$ cat config.mk
export PLATFORM = asap7
export DESIGN_NAME = pipe_stage_reg
export DESIGN_NICKNAME = d
export VERILOG_FILES = /design/src/rtl/pipe_stage_reg_pkg.sv /design/src/rtl/pipe_stage_reg_sat_counter.sv /design/src/rtl/pipe_stage_reg.sv
export SDC_FILE = /design/constraint.sdc
export NUM_CORES = 1
export LEC_CHECK = 0
export ABC_CLOCK_PERIOD_IN_PS = 320
export BUFFER_PORTS_ARGS = -buffer_cell BUFx2_ASAP7_75t_R
export CORE_MARGIN = 1
export CORE_UTILIZATION = 25
export CORNER = TC
export CTS_CLUSTER_DIAMETER = 15
export DETAILED_ROUTE_END_ITERATION = 6
export PLACE_DENSITY_LB_ADDON = 0.2
export SYNTH_ARGS = -nofsm -noshare
export SYNTH_HDL_FRONTEND = slang
export SYNTH_SLANG_ARGS = --single-unit
export TNS_END_PERCENT = 10
$ cat constraint.sdc
# times in ps, capacitances in fF
create_clock -name clk -period 320 [get_ports clk]
set_input_delay 64 -clock clk [delete_from_list [all_inputs] [get_ports clk]]
set_output_delay 64 -clock clk [all_outputs]
set_load 2 [all_outputs]
$ cat src/rtl/pipe_stage_reg_pkg.sv
// Shared constants and stage-action decode for the inter-stage pipeline register.
// Latency: n/a (package only).
// Backpressure: n/a; the stall vector is decoded by resolve_act().
package pipe_stage_reg_pkg;

    localparam logic RST_ENABLE        = 1'b1;  // reset asserted level
    localparam logic STOP              = 1'b1;  // stall bit level meaning "stage stopped"
    localparam logic NOT_IN_DELAY_SLOT = 1'b0;  // delay-slot flag cleared value

    // What the register does on the coming clock edge.
    typedef enum logic [2:0] {
        ACT_RESET  = 3'd0,
        ACT_FLUSH  = 3'd1,
        ACT_BUBBLE = 3'd2,
        ACT_LOAD   = 3'd3,
        ACT_HOLD   = 3'd4
    } stage_act_e;

    // First match wins: reset, flush, then the upstream/downstream stall pair.
    // Upstream stopped while downstream runs means a bubble must be injected;
    // both stopped means the slot simply holds.
    function automatic stage_act_e resolve_act(
        input logic rst,
        input logic flush,
        input logic up_stall,
        input logic dn_stall
    );
        if (rst == RST_ENABLE)    return ACT_RESET;
        else if (flush)           return ACT_FLUSH;
        else if (up_stall != STOP) return ACT_LOAD;
        else if (dn_stall != STOP) return ACT_BUBBLE;
        else                      return ACT_HOLD;
    endfunction

endpackage

$ cat src/rtl/pipe_stage_reg_sat_counter.sv
// Saturating up-counter for stall profiling: sticks at all-ones instead of wrapping.
// Latency: 1 cycle from inc/clr to q.
// Backpressure: none; rst beats clr, clr beats inc.
// Ports: clk, rst (sync, active-high), clr (sync clear), inc (count enable), q (count).
module sat_counter #(
    parameter int W = 16
) (
    input  logic         clk,
    input  logic         rst,
    input  logic         clr,
    input  logic         inc,
    output logic [W-1:0] q
);

    localparam logic [W-1:0] ONE = W'(1);

    logic [W-1:0] r_q;

    always_ff @(posedge clk) begin
        if (rst) begin
            r_q <= '0;
        end else if (clr) begin
            r_q <= '0;
        end else if (inc && (r_q != '1)) begin
            r_q <= r_q + ONE;
        end
    end

    assign q = r_q;

endmodule

$ cat src/rtl/pipe_stage_reg.sv
// Inter-stage pipeline register with valid, delay-slot tracking and bubble/hold profiling counters.
// Latency: 1 cycle on load; all outputs registered.
// Backpressure: stall[STAGE]/stall[STAGE+1] select load, bubble or hold; flush and rst override stall.
// Ports:
//   clk, rst (sync active-high), stall[STALL_W], flush, cnt_clr
//   in_valid, in_data, in_is_in_delayslot, next_inst_in_delayslot_i  (from upstream stage)
//   out_valid, out_data, out_is_in_delayslot                           (to downstream stage)
//   is_in_delayslot_o  (next-delay-slot flag returned upstream)
//   bubble_cnt, hold_cnt  (saturating profiling counters)
module pipe_stage_reg #(
    parameter int                DATA_W      = 64,
    parameter int                STALL_W     = 6,
    parameter int                STAGE       = 2,
    parameter logic [DATA_W-1:0] NOP_PAYLOAD = '0,
    parameter int                CNT_W       = 16
) (
    input  logic               clk,
    input  logic               rst,
    input  logic [STALL_W-1:0] stall,
    input  logic               flush,
    input  logic               cnt_clr,
    input  logic               in_valid,
    input  logic [DATA_W-1:0]  in_data,
    input  logic               in_is_in_delayslot,
    input  logic               next_inst_in_delayslot_i,
    output logic               out_valid,
    output logic [DATA_W-1:0]  out_data,
    output logic               out_is_in_delayslot,
    output logic               is_in_delayslot_o,
    output logic [CNT_W-1:0]   bubble_cnt,
    output logic [CNT_W-1:0]   hold_cnt
);

    import pipe_stage_reg_pkg::*;

    // The downstream stall bit must exist in the vector.
    if (STAGE + 1 >= STALL_W) begin : g_bad_stage
        $error("pipe_stage_reg: STAGE+1 (%0d) must be below STALL_W (%0d)", STAGE + 1, STALL_W);
    end

    stage_act_e        w_act;
    logic              w_bubble_inc;
    logic              w_hold_inc;
    logic              w_unused_stall;

    logic              r_valid;
    logic [DATA_W-1:0] r_data;
    logic              r_ds;
    logic              r_next_ds;

    assign w_act        = resolve_act(rst, flush, stall[STAGE], stall[STAGE+1]);
    assign w_bubble_inc = (w_act == ACT_BUBBLE);
    assign w_hold_inc   = (w_act == ACT_HOLD);

    // Only two stall bits matter here; the rest of the vector belongs to other stages.
    assign w_unused_stall = ^stall;

    always_ff @(posedge clk) begin
        case (w_act)
            ACT_RESET, ACT_FLUSH: begin
                r_valid   <= 1'b0;
                r_data    <= NOP_PAYLOAD;
                r_ds      <= NOT_IN_DELAY_SLOT;
                r_next_ds <= NOT_IN_DELAY_SLOT;
            end
            ACT_BUBBLE: begin
                // r_next_ds is held: a branch stalled upstream must keep marking
                // its delay slot once it finally advances.
                r_valid <= 1'b0;
                r_data  <= NOP_PAYLOAD;
                r_ds    <= NOT_IN_DELAY_SLOT;
            end
            ACT_LOAD: begin
                // Payload loads regardless of in_valid; consumers qualify with out_valid.
                r_valid   <= in_valid;
                r_data    <= in_data;
                r_ds      <= in_is_in_delayslot;
                r_next_ds <= next_inst_in_delayslot_i;
            end
            default: begin
                // ACT_HOLD: every output keeps its value.
            end
        endcase
    end

    assign out_valid           = r_valid;
    assign out_data            = r_data;
    assign out_is_in_delayslot = r_ds;
    assign is_in_delayslot_o   = r_next_ds;

    sat_counter #(.W(CNT_W)) u_bubble_cnt (
        .clk (clk),
        .rst (rst),
        .clr (cnt_clr),
        .inc (w_bubble_inc),
        .q   (bubble_cnt)
    );

    sat_counter #(.W(CNT_W)) u_hold_cnt (
        .clk (clk),
        .rst (rst),
        .clr (cnt_clr),
        .inc (w_hold_inc),
        .q   (hold_cnt)
    );

endmodule

== Word level (Yosys, flattened, before mapping) ==
Index checks and enable logic that the tools add are counted.
Cells by class
  add/subtract/negate cells: 2
  equal/unequal tests: 6
  muxes and demuxes: 8
  reduce and logical (&&, ||, !) cells: 8
Operators by type and width (count)
  64-bit case mux with 2 select lines: 1
  16-bit by 1-bit adder with 16-bit output (second input constant): 2
  16-bit inequality test (second input constant): 2
  3-bit 2-to-1 mux: 4
  3-bit by 2-bit equality test with 1-bit output (second input constant): 2
  1-bit case mux with 2 select lines: 3
  2-bit nonzero test: 2
  2-bit OR reduction: 2
  3-bit by 1-bit equality test with 1-bit output (second input constant): 1
  3-bit equality test (second input constant): 1
  3-bit logical NOT: 1
  3-bit OR reduction: 1
  1-bit logical AND: 2
Storage, ports and cells
  register bits: 99
  bits of input ports: 77
  output and inout bits: 99
  logic and storage cells: 30

== Longest topological paths before layout ==
Gate-level depths: netlist of run 1.
  depth after elaboration: 7
  gate-level depth with buffers: 7
  depth with buffers taken out: 5

== Cells and area by module ==
A second synthesis of run 1 with hierarchy kept.
Unflattened totals
  cell total of the unflattened synthesis: 568
  area total of the unflattened synthesis: 71.559 µm²
Modules (own cells, without submodules)
  pipe_stage_reg: instances 1, cells each 368, area each 46.160 µm²
  sat_counter: instances 2, cells each 100, area each 12.699 µm²

== Worst setup path after synthesis of run 1 ==
OpenSTA, ideal clock, no wires.
  path kind: register to register
  from: register u_bubble_cnt.r_q[0] (netlist: u_bubble_cnt.q[0])
  to: register u_bubble_cnt.r_q[9] (netlist: u_bubble_cnt.q[9])
  setup time: 20.2 ps
  arrival time: 294.9 ps
  path slack: 5.0 ps
  cell stages (with the launch flop): 8
  buffers on the path: 2
  clock period less this slack: 315.0 ps
  path through: DFFHQNx1 -> BUFx6f -> OR5x2 -> OR5x1 -> BUFx6f -> OR4x1 -> NAND2x1 -> AND3x2
On the way
  cells in the longest elaborated chain, start to end: 2
  elaborated cells on any way between the ends: 3
  classes of those cells: add/sub (1); eq/ne (1); reduce/logical (1)
Ends and longest elaborated chain
  start: declaration: RTL line pipe_stage_reg_sat_counter.sv:17  | logic [W-1:0] r_q;
  start signal: assignment: RTL line pipe_stage_reg_sat_counter.sv:25  | r_q <= r_q + ONE;
  branches (longest 2 deep; another with 16-bit by 1-bit adder with 16-bit output)
Parallel ways; which one is timed is not known.
A chain may end at the register's enable or synchronous reset.

== Worst setup path after layout of run 1 ==
  from: register u_bubble_cnt.r_q[2] (netlist: u_bubble_cnt.q[2])
  to: register u_bubble_cnt.r_q[13] (netlist: u_bubble_cnt.q[13])
Same word-level chain as after synthesis.

==> summary.md, run 1 <==
| Metric | Value |
|---|---|
| Sequential share of the synthesized area | `0.514` |
| Crit path required time | `~370 ps` |
| Grt M3 use | `0.103` |
| Die area | `289 µm²` |
| Synth Net Count | `roughly 490` |
| Post-Syn Area | `56.2 µm²` |
| Routed WL | `1.36 mm` |
| P_int | `0.000505 W` |
| FFs w/ async S/R, synth | `0` |
| R2r startpoint | `u_bubble_cnt.q[2]$_SDFFE_PP0P_` |
| R2R depth | `5` |
| Die height | `17.0 µm` |
| Synth top area cells | `DFFHQNx1 (51%), AO32x1 (14%), INVx1 (7.9%)` |
| R2r endpoint | `u_bubble_cnt.q[13]$_SDFFE_PP0P_` |
| GRT M4 Usage | `0.0238` |
| Postcts setup bufs | `0` |
| Crit path time final | `305 ps` |
| Comb pwr share | `0.083` |
| CTS Root Buffer Type | `BUFx4` |
| Sequential share of power | `0.570` |
| CTS Hold Bufs | `0` |
| Total grt overflow | `0` |
| Overall global routing resource usage | `0.0567` |
| Fin crit share | `0.952` |
| First drt pass iteration count | `4` |
| Top-count cell post-synth | `INVx1` |
| Number of routed nets with antenna violations | `0` |
| Worst-path clk slew | `30 ps` |
| Critical path arrival | `around 360 ps` |
| Post-DP HPWL | `between 1 and 1.5 mm` |
| Initial Util | `0.253` |
| Core box area | `222 µm²` |
| Setup tns final | `0 ps` |
| Clk Latency, worst-skew pair | `around 67 ps` |
| CTS tree | `built` |
| Post-synth top area share | `0.514` |
| Status | `finished clean` |
| Worst Hold Path EP | `out_data[11]$_SDFFCE_PP0P_` |
| Post-synth top cells | `INVx1 (101), DFFHQNx1 (99), AO32x1 (66)` |
| Crit start category | `flop` |
| Max frequency | `~3.3 GHz` |
| GR peak layer | `M2` |
| Post-synthesis register bit count | `99` |
| Mean post-synth cell area | `0.135 µm²` |
| Post-CTS Resized | `0` |
| Vias in the first global route | `4253` |
| Worst min-delay path startpoint | `in_data[11]` |
| Kind of critical path | `reg2reg` |
| Hold_ws | `around 17 ps` |
| Vias per Instance | `slightly above 6` |
| Ys Warns | `1` |
| Via count | `between 4000 and 5000` |
| First-pass GRT wire length | `2.08 mm` |
| Area Growth Syn to Fin | `31.3%` |
| Routability cong. | `0.522` |
| Pwr per Cell Area | `8900 mW/mm²` |
| Filler Cell Count | `1092` |
| Hold path depth | `2` |
| Max-cap violations | `0` |
| I/O Pins | `approximately 180` |
| Initial DRC count | `87` |
| GR Util M2 | `0.128` |
| Largest net degree at the start of global routing | `68` |
| Max-slew headroom | `0.648` |
| Static Leak | `between 60 and 70 nW` |
| PortBufs | `171` |
| Sw frac | `0.230` |
| Cell variety after synth | `28` |
| Worst VDD drop | `1830 µV` |
| CP endpoint kind | `flop` |
| Layout Skew | `5.49 ps` |
| Max Slew Vio Count | `0` |
| Worst-Margin Slew | `113 ps` |
| Critical Path Fanout Max | `6` |
| Nets | `670` |
| DR WL/cell | `1.93 µm` |
| Power Total | `0.000657 W` |
| DR DRC count | `0` |
| Clock Power Share | `0.347` |
| Fraction of layout cells with a size suffix above 1 | `0.420` |
| Main synth FF type | `DFFHQNx1` |
| Reg-to-reg setup timing slack | `approximately 15 ps` |
| Final hold vios | `0` |
| Synthesized instance count | `415` |
| CTS Buf Count | `9` |
| Die width | `17.0 µm` |
| Final setup viols | `0` |
| Largest area contributor in the netlist | `DFFHQNx1` |
| Psw | `0.000151 W` |
| H-tree depth | `3` |
| Std cell rows | `55` |
| Antenna cells | `0` |
| Clk sinks | `99` |
| Clock Tree Buf Depth | `2` |
| Worst min-delay path class | `in2reg` |
| RSZ-0062 raised after global routing | `false` |
==> worst max-delay path, cell delays in order, from the launching register on <==
cell and delay, ps:
DFFHQNx1 62, OR5x2 58, OR5x1 68, OR4x1 57
OAI21x1 17, OA211x2 28
==> stage by stage <==
step,instances,setup WS [ps],cell area (µm²),util
floorplan,415,4.99,56.2,-
global placement,692,13.9,71.8,0.323
detailed placement,692,14.1,71.8,0.323
CTS,707,13.0,73.7,0.332
global route,707,3.25,73.7,0.332
finish,707,15.4,73.7,0.332
==> cell families (layout without fill, tap and decap cells) <==
family,Yosys count,count (layout),share of synthesized area
buf+inv,129,311,0.118
xor+xnor,8,8,0.0231
simple gates,82,82,0.145
compound gates,97,97,0.201
flops,99,99,0.514
==> power groups by stage <==
stage / Clock (W) / Combinational [W] / Sequential, W
finish: 0.000228 / 0.0000546 / 0.000374
global route: 0.000244 / 0.0000580 / 0.000374
CTS: 0.000234 / 0.0000554 / 0.000374
detailed placement: 0 / 0.0000553 / 0.000390
global placement: 0 / 0.0000551 / 0.000390
floorplan: 0 / 0.0000286 / 0.000390
==> registers in the layout (all words and copies together), names as in the netlist <==
name / cells
is_in_delayslot_o: 1
out_data: 64
out_is_in_delayslot: 1
out_valid: 1
u_bubble_cnt.q: 16
u_hold_cnt.q: 16
==> metal layers <==
metal  vias to the layer above  wire, µm
M1                        1792         -
M2                        2205       540
M3                         270       594
M4                          98       148
M5                           2        80
M6                           0         0
M7                           -         0
==> worst max-delay path by stage <==
stage          slack, ps                         endpoint  cells past startpoint                      startpoint
2_1_floorplan          5   u_bubble_cnt.q[9]$_SDFFE_PP0P_                      7  u_bubble_cnt.q[0]$_SDFFE_PP0P_
3_3_place_gp          14   u_bubble_cnt.q[9]$_SDFFE_PP0P_                      6                           flush
3_5_place_dp          14  u_bubble_cnt.q[13]$_SDFFE_PP0P_                      6                           flush
4_1_cts               13  u_bubble_cnt.q[13]$_SDFFE_PP0P_                      5  u_bubble_cnt.q[2]$_SDFFE_PP0P_
5_1_grt                3  u_bubble_cnt.q[13]$_SDFFE_PP0P_                      5  u_bubble_cnt.q[2]$_SDFFE_PP0P_
6_report              15  u_bubble_cnt.q[13]$_SDFFE_PP0P_                      5  u_bubble_cnt.q[2]$_SDFFE_PP0P_
==> layout by cell type, fill, tap and decap left out, types with 7 or more instances in the layout <==
master and n:
AND2x2 10, AO32x1 66, AND3x1 10, OR5x1 9
NOR2x1 8, INVx1 100, DFFHQNx1 99, OR3x1 9
XNOR2x2 7, BUFx3 23, BUFx4 9, OR4x1 11
NAND2x1 7, OAI21x1 11, BUFx2 172
==> layout make-up <==
cell class,instances,area (µm²),area share
Sequential cell,99,28.9,0.391
Inverter,101,4.43,0.0601
Tap cell,110,3.21,0.0435
Clock inverter,2,0.175,0.00237
Multi-Input combinational cell,187,20.7,0.281
Clock buffer,13,1.75,0.0237
Timing Repair Buffer,195,14.6,0.198
No activity file was read; power rests on OpenSTA's default activity.
==> run 2, diff against run 1 <==
--- a/config.mk
+++ b/config.mk
@@ -5,6 +5,7 @@
 export SDC_FILE = /design/constraint.sdc
 export NUM_CORES = 1
 export LEC_CHECK = 0
+export ABC_AREA = 1
 export ABC_CLOCK_PERIOD_IN_PS = 320
 export BUFFER_PORTS_ARGS = -buffer_cell BUFx2_ASAP7_75t_R
 export CORE_MARGIN = 1
==> summary.md, run 2 <==
| Metric | Value |
|---|---|
| Nets | `891 (+33%)` |
| Sequential Area | `28.9 µm² (unchanged)` |
| Worst min-delay path class | `in2reg` |
| Core Util, Final | `0.309 (-0.0227)` |
| RSZ-0062 raised after global routing | `false` |
| Mean post-synth cell area | `0.116 µm² (-14%)` |
| First-pass GRT wire length | `2.81 mm (+35%)` |
| Commonest non-fill, non-tap cell in the layout | `BUFx2` |
| Commonest non-fill, non-tap cells in the layout | `BUFx2 (173), NOR2x1 (117), INVx1 (114)` |
| Area Growth Syn to Fin | `22.7%` |
| M4 WL | `123 µm (-17%)` |
| Synth Net Count | `728 (+48%)` |
| Worst-Margin Slew | `171 ps (+58.3 ps)` |
| Initial DRC count | `118 (+36%)` |
| FFs w/ async S/R, synth | `0 (unchanged)` |
| Post-DP HPWL | `1.30 mm (+26%)` |
| M2 WL | `808 µm (+50%)` |
| Final hold vios | `0 (unchanged)` |
| Fin crit share | `0.869 (-0.0831)` |
| Clk sinks | `99 (unchanged)` |
| Number of routed nets with antenna violations | `0 (unchanged)` |
| Postcts setup bufs | `0 (unchanged)` |
| Total grt overflow | `0 (unchanged)` |
| Static Leak | `81.0 nW (+17%)` |
| Overall global routing resource usage | `0.0584 (+0.00163)` |
| Vias in the first global route | `5311 (+25%)` |
| Post-Syn Area | `75.5 µm² (+34%)` |
| Main synth FF type | `DFFHQNx1` |
| Largest area contributor in the netlist | `DFFHQNx1` |
| Initial Util | `0.252 (-0.000698)` |
| I/O Pins | `176 (unchanged)` |
| PortBufs | `171 (unchanged)` |
| Die width | `19.4 µm (+14%)` |
| Max-cap violations | `0 (unchanged)` |
| Crit path required time | `376 ps (+3 ps)` |
| Ys Warns | `1 (unchanged)` |
| Post-synth top cells | `NOR2x1 (117), INVx1 (114), DFFHQNx1 (99)` |
| First drt pass iteration count | `3 (-1)` |
| Post-synthesis register bit count | `99 (unchanged)` |
| Via count | `5482 (+26%)` |
| Max frequency | `3.60 GHz (+9.6%)` |
| Max-slew headroom | `0.466 (-0.182)` |
| H-tree depth | `3 (unchanged)` |
| DR WL M3 | `723 µm (+22%)` |
| Sequential share of the synthesized area | `0.382 (-0.132)` |
| DR WL/cell | `1.86 µm (-3.7%)` |
| CTS Hold Bufs | `0 (unchanged)` |
| Die area | `376 µm² (+30%)` |
| Crit start category | `flop` |
| Antenna cells | `0 (unchanged)` |
| Multi-input logic area | `38.6 µm² (+87%)` |
| Routed WL | `1.76 mm (+29%)` |
| Pwr per Cell Area | `7970 mW/mm² (-10%)` |
| Filler Cell Count | `1571 (+44%)` |
| CP endpoint kind | `flop` |
| Post-CTS Resized | `0 (unchanged)` |
| Die height | `19.4 µm (+14%)` |
| Routability cong. | `0.516 (-1.0%)` |
| Synth top area cells | `DFFHQNx1 (38%), NOR2x1 (14%), AO21x1 (9.2%)` |
| Cell variety after synth | `22 (-21%)` |
| Std cell rows | `64 (+16%)` |
| Worst VDD drop | `2110 µV (+15%)` |
| Largest net degree at the start of global routing | `71 (+4.4%)` |
| Core box area | `300 µm² (+35%)` |
| Synthesized instance count | `651 (+57%)` |
| Kind of critical path | `reg2reg` |
| Vias per Instance | `5.79 (-6.3%)` |
| Crit path time final | `278 ps (-26.6 ps)` |
| Max Slew Vio Count | `0 (unchanged)` |
| CTS Root Buffer Type | `BUFx4` |
| Max reg flops | `64 (unchanged)` |
| Critical path arrival | `334 ps (-23 ps)` |
| Status | `finished clean` |
| Setup tns final | `0 ps (unchanged)` |
| Post-synth top area share | `0.382 (-0.132)` |
| CTS tree | `built` |
| Critical Path Fanout Max | `7 (+1)` |
| Layout Skew | `4.67 ps (-0.821 ps)` |
| Top-count cell post-synth | `NOR2x1` |
| Clk Latency, worst-skew pair | `69 ps (+2 ps)` |
| CTS Buf Count | `9 (unchanged)` |
| DR DRC count | `0 (unchanged)` |
| Final setup viols | `0 (unchanged)` |
| Fraction of layout cells with a size suffix above 1 | `0.300 (-0.120)` |
| Clock Tree Buf Depth | `2 (unchanged)` |
| Worst-path clk slew | `29 ps (about the same)` |
-- run 2: changes by cell type after synthesis, sizes merged, moves of 6 or more --
cell | before | now
AO21 | 4 | 79
NOR2 | 8 | 132
OR2 | 9 | 0
AND3 | 11 | 69
OR4 | 14 | 0
NAND2 | 7 | 45
OR3 | 9 | 1
AO32 | 66 | 0
INV | 101 | 118
BUF | 28 | 34
NAND3 | 0 | 7
OR5 | 10 | 0
XNOR2 | 8 | 0
AOI21 | 5 | 31
-- run 2: final cells by class --
| class | count | share of cell area |
|---|---|---|
| tap | 128 | 0.0403 |
| clock buffer | 15 | 0.0244 |
| sequential | 99 | 0.312 |
| inverter | 118 | 0.0563 |
| timing repair buffer | 186 | 0.150 |
| multi-input combinational | 400 | 0.417 |
| clock inverter | 1 | 0.000787 |
-- run 2: cells by family after synthesis --
logic type | synth area share
flip-flops | 0.382
AND/OR/NAND/NOR | 0.328
XOR/XNOR | 0.00849
AO/OA/AOI/OAI | 0.175
buffers and inverters | 0.107
-- run 2: stage by stage --
| stage | hold WS (ps) | power (W) | std cells | instance area, µm² | worst slack [ps] |
|---|---|---|---|---|---|
| 6_report | 24.4 | 0.000739 | 947 | 92.7 | 42.0 |
| 5_1_grt | 17.1 | 0.000762 | 947 | 92.7 | 26.2 |
| 4_1_cts | 19.2 | 0.000747 | 947 | 92.7 | 38.8 |
| 3_5_place_dp | 58.2 | 0.000486 | 931 | 90.3 | 36.5 |
| 3_3_place_gp | 58.1 | 0.000486 | 931 | 90.3 | 35.4 |
| 2_1_floorplan | 55.5 | 0.000452 | 651 | 75.5 | 66.6 |
-- run 2: report_power, final --
group	total (W)	switching (W)	leakage, nW	internal [W]
Clock	0.000270	0.000131	3.16	0.000139
Sequential	0.000385	0.00000812	22.0	0.000376
Combinational	0.0000844	0.0000428	55.9	0.0000415
-- run 2: critical path: stages, from the launching register on --
cell	delay [ps]
DFFHQNx1	81
NOR2x2	24
NAND2x1	30
NOR2x2	21
AOI21x1	39
BUFx3	39
OAI21x1	15
AOI21x1	13
-- run 2: final timing paths --
path | depth (start not counted) | slack [ps] | endpoint | startpoint
hold / removal | 2 | 24 | is_in_delayslot_o$_DFFE_PP_ | next_inst_in_delayslot_i
setup / recovery | 7 | 42 | u_bubble_cnt.q[11]$_SDFFE_PP0P_ | u_bubble_cnt.q[9]$_SDFFE_PP0P_
setup reg to reg | 7 | 42 | u_bubble_cnt.q[11]$_SDFFE_PP0P_ | u_bubble_cnt.q[9]$_SDFFE_PP0P_
hold reg to reg | 1 | 57 | u_hold_cnt.q[3]$_SDFFE_PP0P_ | u_hold_cnt.q[3]$_SDFFE_PP0P_
-- run 2: routing by layer --
metal  up-vias  part of all wire  global-route usage
M1        2343                 -                   -
M2        2785              0.46               0.143
M3         254              0.41              0.0974
M4         100             0.070              0.0200
M5           0             0.060              0.0288
M6           0                 0                   0
M7           -                 0                   0
==> run 3, diff against run 2 <==
--- a/config.mk
+++ b/config.mk
@@ -14,6 +14,7 @@
 export CTS_CLUSTER_DIAMETER = 15
 export DETAILED_ROUTE_END_ITERATION = 6
 export PLACE_DENSITY_LB_ADDON = 0.2
+export REMOVE_ABC_BUFFERS = 1
 export SYNTH_ARGS = -nofsm -noshare
 export SYNTH_HDL_FRONTEND = slang
 export SYNTH_SLANG_ARGS = --single-unit
==> summary.md, run 3 (synthesized netlist as in run 2, its figures left out) <==
| Metric | Value |
|---|---|
| Die height | `19.4 µm (unchanged)` |
| Total grt overflow | `0 (unchanged)` |
| Initial Util | `0.252 (unchanged)` |
| Setup Slack @ Placement | `34.4 ps (-2.18 ps)` |
| Antenna cells | `0 (unchanged)` |
| Vias in the first global route | `5368 (+1.1%)` |
| Fraction of layout cells with a size suffix above 1 | `0.301 (+0.000853)` |
| Clk Latency, worst-skew pair | `69 ps (about the same)` |
| CTS Hold Bufs | `0 (unchanged)` |
| Final setup viols | `0 (unchanged)` |
| Comb pwr share | `0.127 (+0.013)` |
| First drt pass iteration count | `4 (+1)` |
| Filler Cell Count | `1517 (-3.4%)` |
| DR WL M3 | `732 µm (+1.2%)` |
| Sequential share of power | `0.569 (+0.048)` |
| Final Instance Area | `92.7 µm² (about the same)` |
| Setup tns final | `0 ps (unchanged)` |
| Sequential Area | `28.9 µm² (unchanged)` |
| First-pass GRT wire length | `2.82 mm (+0.11%)` |
| Worst Hold Path EP | `is_in_delayslot_o$_DFFE_PP_` |
| CTS Buf Count | `9 (unchanged)` |
| DR WL/cell | `1.88 µm (+1.1%)` |
| Worst-path clk slew | `35 ps (+5 ps)` |
| PortBufs | `171 (unchanged)` |
| Vias per Instance | `5.74 (-0.78%)` |
| Psw | `0.000194 W (+6.7%)` |
| Post-layout worst setup margin | `49.1 ps (+7.12 ps)` |
| Core Util, Final | `0.310 (about the same)` |
| Worst-Margin Slew | `147 ps (-24.1 ps)` |
| R2r startpoint | `u_bubble_cnt.q[9]$_SDFFE_PP0P_` |
| Pwr per Cell Area | `7290 mW/mm² (-8.6%)` |
| H-tree depth | `3 (unchanged)` |
| Crit start category | `flop` |
| CP endpoint kind | `primary output` |
| Die area | `376 µm² (unchanged)` |
| Kind of critical path | `reg2out` |
| Crit. Startpoint | `u_hold_cnt.q[12]$_SDFFE_PP0P_` |
| Multi-input logic area | `38.6 µm² (unchanged)` |
| Critical path's slowest cell | `DFFHQNx1` |
| Crit path time final | `271 ps (-7.12 ps)` |
| Core box area | `300 µm² (unchanged)` |
| Reg-to-reg setup timing slack | `52 ps (+10 ps)` |
| Max reg flops | `64 (unchanged)` |
| Commonest non-fill, non-tap cell in the layout | `BUFx2` |
| Hold path depth | `2 (unchanged)` |
| Crit path required time | `256 ps (-120 ps)` |
| CTS tree | `built` |
| Critical path arrival | `207 ps (-127 ps)` |
| P_int | `0.000482 W (-13%)` |
| Clk sinks | `99 (unchanged)` |
| Crit-path cells | `INVx1 -> BUFx2` |
| Postcts setup bufs | `0 (unchanged)` |
| Max Slew Vio Count | `0 (unchanged)` |
| Std cell rows | `64 (unchanged)` |
| Status | `finished clean` |
| DR DRC count | `0 (unchanged)` |
| Routability cong. | `0.533 (+3.2%)` |
| Max-cap violations | `0 (unchanged)` |
| M2 WL | `727 µm (-10%)` |
| Clock Power Share | `0.304 (-0.061)` |
| RSZ-0062 raised after global routing | `false` |
| Slowest stage delay, CP | `78 ps (-4 ps)` |
| Post-CTS Resized | `0 (unchanged)` |
| Max frequency | `3.69 GHz (+2.6%)` |
| Overall global routing resource usage | `0.0594 (+0.000976)` |
| Area Growth Syn to Fin | `22.8% (about the same)` |
| Max-slew headroom | `0.542 (+0.0753)` |
| Highest Signal Layer | `M5` |
| R2r endpoint | `u_bubble_cnt.q[2]$_SDFFE_PP0P_` |
| Post-DP HPWL | `1.34 mm (+3.4%)` |
| Largest net degree at the start of global routing | `53 (-25%)` |
| Layout Skew | `4.34 ps (-0.334 ps)` |
| Commonest non-fill, non-tap cells in the layout | `BUFx2 (171), NOR2x1 (117), INVx1 (114)` |
| Worst VDD drop | `1780 µV (-15%)` |
| Nets | `893 (+0.22%)` |
| Area after DPL | `90.8 µm² (+0.52%)` |
| Via count | `5445 (-0.67%)` |
| Worst min-delay path class | `in2reg` |
| Final hold vios | `0 (unchanged)` |
| Sw frac | `0.287 (+0.0408)` |
| M4 WL | `256 µm (+110%)` |
| Worst min-delay path startpoint | `next_inst_in_delayslot_i` |
| Initial DRC count | `80 (-32%)` |
| Static Leak | `80.9 nW (-0.18%)` |
| Die width | `19.4 µm (unchanged)` |
| Fin crit share | `0.846 (-0.0223)` |
| Number of routed nets with antenna violations | `0 (unchanged)` |
| R2R depth | `7 (unchanged)` |
| Clock Tree Buf Depth | `2 (unchanged)` |
| Routed WL | `1.78 mm (+1.2%)` |
| Critical Path Fanout Max | `5 (-2)` |
| I/O Pins | `176 (unchanged)` |
| CTS Root Buffer Type | `BUFx4` |
## run 3: changes by cell type in the layout (fill, tap and decap cells not counted), sizes merged
cell / before / now
BUF: 201 / 197
CKINVDC: 0 / 2
INV: 119 / 122
## run 3: power by group through the flow
stage / logic (W) / clock network (W) / registers, W
after global placement: 0.0000871 / 0 / 0.000401
after global routing: 0.0000911 / 0.000226 / 0.000385
final: 0.0000858 / 0.000205 / 0.000384
after detailed placement: 0.0000871 / 0 / 0.000400
after floorplan: 0.0000493 / 0 / 0.000400
after CTS: 0.0000873 / 0.000216 / 0.000385
## run 3: cell type report
| class | count | share of cell area |
|---|---|---|
| multi-input cells | 400 | 0.416 |
| flip-flops and latches | 99 | 0.311 |
| repair buffers | 188 | 0.155 |
| inverters | 118 | 0.0563 |
| well taps | 128 | 0.0403 |
| clock inverters | 6 | 0.0110 |
| clock buffers | 9 | 0.00991 |
## run 3: layer usage
layer	vias to the layer above	global-route usage
M4	90	0.0511
M6	0	0
M5	0	0.0179
M1	2346	-
M2	2744	0.126
M7	-	0
M3	265	0.100
## run 3: critical path, delay by kind of cell, from the launching register on
family | cells | cell delay, ps
buffers and inverters | 2 | 60
DFF | 1 | 77
## run 3: through the flow
| step | hold WS [ps] | power, W | instances |
|---|---|---|---|
| floorplan | 55.6 | 0.000449 | 617 |
| finish | 18.1 | 0.000676 | 948 |
| global placement | 57.7 | 0.000488 | 933 |
| global route | 8.89 | 0.000702 | 948 |
| CTS | 13.6 | 0.000688 | 948 |
| detailed placement | 58.2 | 0.000488 | 933 |
## run 3: worst max-delay path by stage
stage | cells past startpoint | slack, ps | endpoint
after floorplan | 6 | -290 | u_hold_cnt.q[2]$_SDFFE_PP0P_
after global placement | 8 | 34 | u_bubble_cnt.q[13]$_SDFFE_PP0P_
after detailed placement | 8 | 34 | u_bubble_cnt.q[13]$_SDFFE_PP0P_
after CTS | 2 | 43 | hold_cnt[12]
after global routing | 2 | 36 | hold_cnt[12]
final | 2 | 49 | hold_cnt[12]
